--- src/rtl/lora_link_ctrl.sv ---
// Half-duplex LoRa link sequencer: polls the bicycle node over the UART, waits for a parsed frame,
// retries on timeout/bad frame and flags link loss. Optional stats counters: define LORA_LINK_STATS_EN.
module lora_link_ctrl #(
    parameter int unsigned POLL_CYC    = 50_000_000,
    parameter int unsigned TIMEOUT_CYC = 20_000_000,
    parameter int unsigned MAX_RETRY   = 3,
    parameter logic [7:0]  NODE_ID     = 8'h31
) (
    input  logic        clk,
    input  logic        rst,
    input  logic        en,
    input  logic        tx_ready,
    output logic        tx_start,
    output logic [7:0]  tx_data,
    input  logic        rx_frame_done,
    input  logic        rx_frame_bad,
    output logic        link_ok,
    output logic        link_lost,
    output logic [3:0]  retry_cnt,
    output logic        poll_done,
    output logic [15:0] good_cnt,
    output logic [15:0] fail_cnt,
    output logic [2:0]  state_dbg
);

    // Handshake: tx_start is a one-cycle strobe raised only after tx_ready was sampled high;
    // the UART latches tx_data with it, and tx_ready is not looked at again for one cycle.

    typedef enum logic [2:0] {
        IDLE      = 3'd0,
        SEND      = 3'd1,
        HOLD      = 3'd2,
        WAIT_RESP = 3'd3,
        GAP       = 3'd4
    } state_t;

    localparam logic [31:0] TMO_LAST  = 32'(TIMEOUT_CYC - 1);
    localparam logic [31:0] GAP_LAST  = 32'(POLL_CYC - 1);
    localparam logic [3:0]  RETRY_MAX = 4'(MAX_RETRY);

    state_t      state, state_n;
    logic [1:0]  idx, idx_n;
    logic [31:0] timer, timer_n;
    logic        tx_start_n;
    logic [7:0]  tx_data_n;
    logic        link_ok_n, link_lost_n, poll_done_n;
    logic [3:0]  retry_n;
    logic [3:0]  retry_inc;

    assign retry_inc = retry_cnt + 4'd1;
    assign state_dbg = state;

    function automatic logic [7:0] poll_byte(input logic [1:0] i);
        case (i)
            2'd0:    poll_byte = 8'h24;
            2'd1:    poll_byte = 8'h51;
            default: poll_byte = NODE_ID;
        endcase
    endfunction

    always_comb begin
        state_n     = state;
        idx_n       = idx;
        timer_n     = timer;
        tx_start_n  = 1'b0;
        tx_data_n   = tx_data;
        link_ok_n   = link_ok;
        link_lost_n = link_lost;
        retry_n     = retry_cnt;
        poll_done_n = 1'b0;
        if (!en) begin
            state_n = IDLE;
            timer_n = '0;
            idx_n   = '0;
        end else begin
            case (state)
                IDLE: begin
                    state_n = SEND;
                    idx_n   = '0;
                    timer_n = '0;
                end
                SEND: begin
                    if (tx_ready) begin
                        tx_start_n = 1'b1;
                        tx_data_n  = poll_byte(idx);
                        state_n    = HOLD;
                        timer_n    = '0;
                    end
                end
                HOLD: begin
                    // timer==0 marks the blind cycle in which the UART drops tx_ready
                    if (timer == 32'd0) begin
                        timer_n = 32'd1;
                    end else if (tx_ready) begin
                        timer_n = '0;
                        if (idx < 2'd2) begin
                            idx_n   = idx + 2'd1;
                            state_n = SEND;
                        end else begin
                            state_n = WAIT_RESP;
                        end
                    end
                end
                WAIT_RESP: begin
                    if (rx_frame_done) begin
                        link_ok_n   = 1'b1;
                        link_lost_n = 1'b0;
                        retry_n     = '0;
                        poll_done_n = 1'b1;
                        state_n     = GAP;
                        timer_n     = '0;
                    end else if (rx_frame_bad || timer == TMO_LAST) begin
                        link_ok_n = 1'b0;
                        timer_n   = '0;
                        if (retry_inc == RETRY_MAX) begin
                            link_lost_n = 1'b1;
                            poll_done_n = 1'b1;
                            retry_n     = '0;
                            state_n     = GAP;
                        end else begin
                            retry_n = retry_inc;
                            idx_n   = '0;
                            state_n = SEND;
                        end
                    end else begin
                        timer_n = timer + 32'd1;
                    end
                end
                GAP: begin
                    if (timer == GAP_LAST) begin
                        state_n = SEND;
                        idx_n   = '0;
                        timer_n = '0;
                    end else begin
                        timer_n = timer + 32'd1;
                    end
                end
                default: begin
                    state_n = IDLE;
                    timer_n = '0;
                    idx_n   = '0;
                end
            endcase
        end
    end

    always_ff @(posedge clk) begin
        if (rst) begin
            state     <= IDLE;
            idx       <= '0;
            timer     <= '0;
            tx_start  <= 1'b0;
            tx_data   <= '0;
            link_ok   <= 1'b0;
            link_lost <= 1'b0;
            retry_cnt <= '0;
            poll_done <= 1'b0;
        end else begin
            state     <= state_n;
            idx       <= idx_n;
            timer     <= timer_n;
            tx_start  <= tx_start_n;
            tx_data   <= tx_data_n;
            link_ok   <= link_ok_n;
            link_lost <= link_lost_n;
            retry_cnt <= retry_n;
            poll_done <= poll_done_n;
        end
    end

`ifdef LORA_LINK_STATS_EN
    logic        timeout_hit;
    logic        bad_hit;
    logic [16:0] fail_sum;

    // A good frame masks a coincident timeout or bad frame
    assign timeout_hit = en && (state == WAIT_RESP) && !rx_frame_done && (timer == TMO_LAST);
    assign bad_hit     = rx_frame_bad && !rx_frame_done;
    assign fail_sum    = {1'b0, fail_cnt} + {16'd0, timeout_hit} + {16'd0, bad_hit};

    always_ff @(posedge clk) begin
        if (rst) begin
            good_cnt <= '0;
            fail_cnt <= '0;
        end else begin
            if (rx_frame_done && good_cnt != 16'hFFFF)
                good_cnt <= good_cnt + 16'd1;
            fail_cnt <= fail_sum[16] ? 16'hFFFF : fail_sum[15:0];
        end
    end
`else
    assign good_cnt = '0;
    assign fail_cnt = '0;
`endif

endmodule

--- config.mk ---
export PLATFORM = ihp-sg13g2
export DESIGN_NAME = lora_link_ctrl
export DESIGN_NICKNAME = d
export VERILOG_FILES = /design/src/rtl/lora_link_ctrl.sv
export SDC_FILE = /design/constraint.sdc
export NUM_CORES = 1
export LEC_CHECK = 0
export BUFFER_PORTS_ARGS = -buffer_cell sg13g2_buf_2
export CAP_MARGIN = 40
export CELL_PAD_IN_SITES_DETAIL_PLACEMENT = 1
export CELL_PAD_IN_SITES_GLOBAL_PLACEMENT = 2
export CORE_UTILIZATION = 33
export DETAILED_ROUTE_END_ITERATION = 7
export PLACE_DENSITY = 0.88
export SYNTH_ARGS = -nofsm -noshare
export SYNTH_HDL_FRONTEND = slang
export SYNTH_SLANG_ARGS = --single-unit
--- constraint.sdc ---
create_clock -name clk -period 1.4 [get_ports clk]
set_input_delay 0.28 -clock clk [delete_from_list [all_inputs] [get_ports clk]]
set_output_delay 0.28 -clock clk [all_outputs]
set_load 0.05 [all_outputs]
==> results.txt <==
- Crit path setup slack, layout: -123 ps
* CTS tree: built
* Vias in the first global route: ~3500
- Reg-to-reg setup timing slack: -120 ps
- The worst setup path is of the reg -> reg kind.
- Number of cells on the worst hold path: 4
* IO buf count: 21
- The share of the Yosys chip area taken by registers is 41.6%.
- In this run the vertical extent of the chip is about 170 µm.
- At the later pin of the worst-skew pair, clock insertion delay measures 240 ps.
* Initial cell density of the core: 34.1%
- At the worst endpoint, the arrival time is 1630 ps.
- Pins Over Slew Limit: 0
* Number of iterations in the first detailed-routing pass: 4
- Upper clock frequency limit: ~0.66 GHz
* Metal2 Routed Length: a little over 9 mm
- The multi-input combinational cells in the finished layout cover a total of about 3100 µm².
- Reported max-cap violation count: 0
- Min-Delay Endpoint: retry_cnt[1]
* Violated checks: setup timing
* Clock sink count: between 40 and 50
- Width of the die: approximately 170 µm
- Detailed router's first-iteration violation count: 273
- VDD sags by at most ~3.3 mV.
- STA classifies the critical path startpoint as a flop.
- Number of antenna violations at the first check in global routing: 0
* Synth unique cells: 34
- Ratio of total power to cell area: 328 nW/µm²
- Antenna Diode Count: 0
- Detailed routing placed a total of approximately 500 µm of wire on Metal4.
- From synthesis to final layout, the design area changed by 42.7%.
* Count of boundary I/O pins: 57
- Largest net degree at the start of global routing: 9
- In this run the remaining antenna-violating nets after routing total 0.
- The number of buffers and inverters on the critical path is 4.
- The worst hold path belongs to the class in -> reg.
- Counting along the longest clock path gives a buffer depth of 2.
* Run status: complete, but fails checks
* Synth warnings: 1
- Metal3 routed wirelength: about 6 mm
- After detailed routing, no signal wire sits above Metal5.
- The worst setup path is captured at a flop.
* Critical path peak fanout: 4
- Core Footprint: 17000 µm²
- Final Hold Vio Count: 0
- Setup violations remaining at the end of the flow were counted as 40.
- Across the routed clock network, the largest skew measured is between 5 and 6 ps.
- Weighted congestion at the end of routability-driven global placement: ~0.46
- Buffers inserted to repair hold after CTS numbered 0.
- DRT Wirelength: about 16 mm
- Cells with a size suffix above 1 make up between 20 and 25% of the layout.
* Worst Reg-to-Reg Cells: 10
* FF+latch area: roughly 2400 µm²
- The design received a total of 0 well taps at floorplan.
* CTS clk-pin slew, worst paths: ~60 ps
* Required time of the critical path: ~1500 ps
- Delay contributed by the slowest stage of the critical path: ~240 ps
- CTS buffer count: 9
- The cell area that synthesis handed to floorplanning was 5780 µm².
- The floorplan step defined a die boundary enclosing 28000 µm².
- After detailed routing, the number of remaining DRC violations is 0.
- Slowest cell on crit path: sg13g2_or4_1
- The worst hold path begins at rx_frame_done.
- Root buf cell: sg13g2_buf_4
- Global routing consumed, over all layers together, around 7.2% of the routing resources.
- Crit-path cells: buf_8 > and4_1 > nand3_1 > buf_2 > buf_2 > or4_1 > buf_8 > a21oi_2 > xnor2_1 > nor2_1
- Register bit total from synthesis: 49
- The filler cells instantiated in the layout total around 1300.
- Worst reg2reg endpoint: retry_cnt[2]
- Summed over all nets, the half-perimeter wirelength after detailed placement is between 10 and 15 mm.
- Setup repair after global routing could not meet its margin everywhere.
* Number of core rows: 34
- Post-synthesis cell count: slightly above 400
- After detailed routing, the average wire length per cell comes to between 20 and 30 µm.
- Count of nets after finishing: 622
* Total design power: between 2 and 3 mW
- The max-fanout violation count is 0.
- Post-route minimum period: about 1500 ps
* Relative slew slack: between 90% and 100%
- Leakage power of the design: 520 nW
* Number of vias per cell after detailed routing: around 5.7
* Total number of vias: roughly 3500
* Per-instance average area after synthesis: 14.1 µm²
- Count of H-tree levels built during CTS: 3
* Dominant delay contributor by cell family on the critical path: simple AND/OR/NAND/NOR gates
* Critical register-to-register path startpoint: timer[1]
- Leftover overflow at the end of global routing: 0
- Setup TNS: -1670 ps
- For the pin with the worst max-slew slack, the measured transition is roughly 240 ps.
* First-pass GRT wire length: between 20 and 25 mm
- Dividing the final minimum period by the clock period gives 109%.
[worst max-delay path by stage]
stage                   end    startpoint  depth (start not counted)
2_1_floorplan     timer[18]  state_dbg[0]                          7
3_3_place_gp      timer[16]      timer[5]                         10
3_5_place_dp      timer[16]      timer[5]                         10
4_1_cts           timer[27]      timer[0]                          7
5_1_grt        retry_cnt[2]      timer[1]                         10
6_report       retry_cnt[2]      timer[1]                         10
[synthesized netlist by cell type]
cell / n / share of area [%]
sg13g2_or3_1: 10 / 2.2
sg13g2_nor4_1: 11 / 2.1
sg13g2_nand4_1: 21 / 4.0
sg13g2_or4_2: 1 / 0.28
sg13g2_nor4_2: 2 / 0.75
sg13g2_inv_1: 19 / 1.8
sg13g2_and4_1: 5 / 1.3
sg13g2_mux2_1: 2 / 0.63
sg13g2_tielo: 1 / 0.13
sg13g2_buf_2: 3 / 0.47
sg13g2_or2_2: 1 / 0.19
sg13g2_a21oi_1: 43 / 6.8
sg13g2_a22oi_1: 7 / 1.3
sg13g2_o21ai_1: 16 / 2.5
sg13g2_buf_1: 50 / 6.3
sg13g2_dfrbpq_1: 49 / 42
sg13g2_nand2b_1: 14 / 2.2
sg13g2_or3_2: 1 / 0.25
sg13g2_xnor2_1: 4 / 1.0
sg13g2_nor2b_1: 6 / 0.94
sg13g2_tiehi: 1 / 0.13
sg13g2_a21o_1: 13 / 2.9
sg13g2_a221oi_1: 3 / 0.75
sg13g2_nand3b_1: 5 / 1.1
sg13g2_nor3_2: 1 / 0.28
sg13g2_nand2_1: 33 / 4.1
sg13g2_and2_1: 18 / 2.8
sg13g2_or2_1: 5 / 0.79
sg13g2_xor2_1: 1 / 0.25
sg13g2_nand3_1: 25 / 3.9
sg13g2_nor3_1: 11 / 1.7
sg13g2_and3_1: 7 / 1.5
sg13g2_nor2_1: 19 / 2.4
sg13g2_or4_1: 3 / 0.75
[metal layers]
layer   vias up  track usage, %
Metal5        -               0
Metal4        2           0.130
Metal3      103            9.91
Metal2     1630            20.2
Metal1     1799               -
[repair_timing]
item | CTS | global route
pin swaps | 20 | 48
setup endpoints to repair | 42 | 44
gates resized for setup | 42 | 78
hold endpoints to repair | 0 | 0
setup buffers | 27 | 15
[power breakdown]
| group | internal (mW) | total, mW | switching [mW] |
|---|---|---|---|
| Clock | 0.253 | 0.607 | 0.354 |
| Combinational | 0.0337 | 0.199 | 0.165 |
| Sequential | 1.89 | 1.90 | 0.00455 |
| Total | 2.18 | 2.70 | 0.523 |
[area by class of cell]
| cell class | count | share of cell area (%) |
|---|---|---|
| Multi-Input combinational cell | 288 | 38.1 |
| Sequential cell | 49 | 29.5 |
| Timing Repair Buffer | 165 | 21.7 |
| Tie cell | 84 | 7.39 |
| Clock buffer | 9 | 1.58 |
| Inverter | 19 | 1.25 |
| Clock inverter | 7 | 0.462 |
[placed cells by master (no fill, tap or decap), types with 2 or more instances in the layout]
| cell | count |
|---|---|
| sg13g2_nor2_1 | 16 |
| sg13g2_dfrbpq_2 | 20 |
| sg13g2_mux2_1 | 2 |
| sg13g2_nand2_1 | 29 |
| sg13g2_buf_4 | 10 |
| sg13g2_xnor2_1 | 4 |
| sg13g2_a21oi_2 | 27 |
| sg13g2_or4_1 | 3 |
| sg13g2_nand4_1 | 21 |
| sg13g2_buf_1 | 94 |
| sg13g2_tiehi | 49 |
| sg13g2_dfrbpq_1 | 29 |
| sg13g2_nor3_1 | 7 |
| sg13g2_buf_2 | 46 |
| sg13g2_nand2b_1 | 14 |
| sg13g2_nor3_2 | 5 |
| sg13g2_nor4_1 | 5 |
| sg13g2_and2_1 | 18 |
| sg13g2_nand3_1 | 25 |
| sg13g2_and3_1 | 6 |
| sg13g2_and4_1 | 5 |
| sg13g2_tielo | 35 |
| sg13g2_a21oi_1 | 16 |
| sg13g2_buf_16 | 5 |
| sg13g2_nor2_2 | 3 |
| sg13g2_o21ai_1 | 16 |
| sg13g2_nand3b_1 | 5 |
| sg13g2_a221oi_1 | 3 |
| sg13g2_inv_1 | 26 |
| sg13g2_a22oi_1 | 7 |
| sg13g2_a21o_1 | 13 |
| sg13g2_or3_1 | 10 |
| sg13g2_nor2b_1 | 5 |
| sg13g2_or2_1 | 5 |
| sg13g2_nand2_2 | 4 |
| sg13g2_nor4_2 | 8 |
| sg13g2_buf_8 | 19 |
[worst min-delay path, stage by stage]
cell and delay [ps]:
sg13g2_buf_2 60, sg13g2_nor2_1 30, sg13g2_nand3_1 50, sg13g2_a21oi_2 50
[state kept, by name, indices dropped and copies added, names as in the netlist]
name / count
idx: 2
link_lost: 1
link_ok: 1
poll_done: 1
retry_cnt: 4
state_dbg: 3
timer: 32
tx_data: 4
tx_start: 1
[per-stage QoR]
stage	worst slack [ps]	hold WS, ps	cells	instance area (µm²)	util [%]
6_report	-123	276	621	8250	48.6
5_1_grt	-182	266	621	8250	48.6
4_1_cts	-71.5	258	611	7650	45.1
3_5_place_dp	-157	288	569	7040	41.5
3_3_place_gp	-124	280	569	7040	41.5
2_1_floorplan	-5.51	281	493	6380	-
[cell families after synthesis]
logic type      share of synthesized area, %
xor+xnor                                1.26
simple gates                            33.6
mux                                    0.628
flops                                   41.6
compound gates                          14.2
buf+inv                                 8.54
other cells                            0.251
Power figures use the tool's default switching activity.
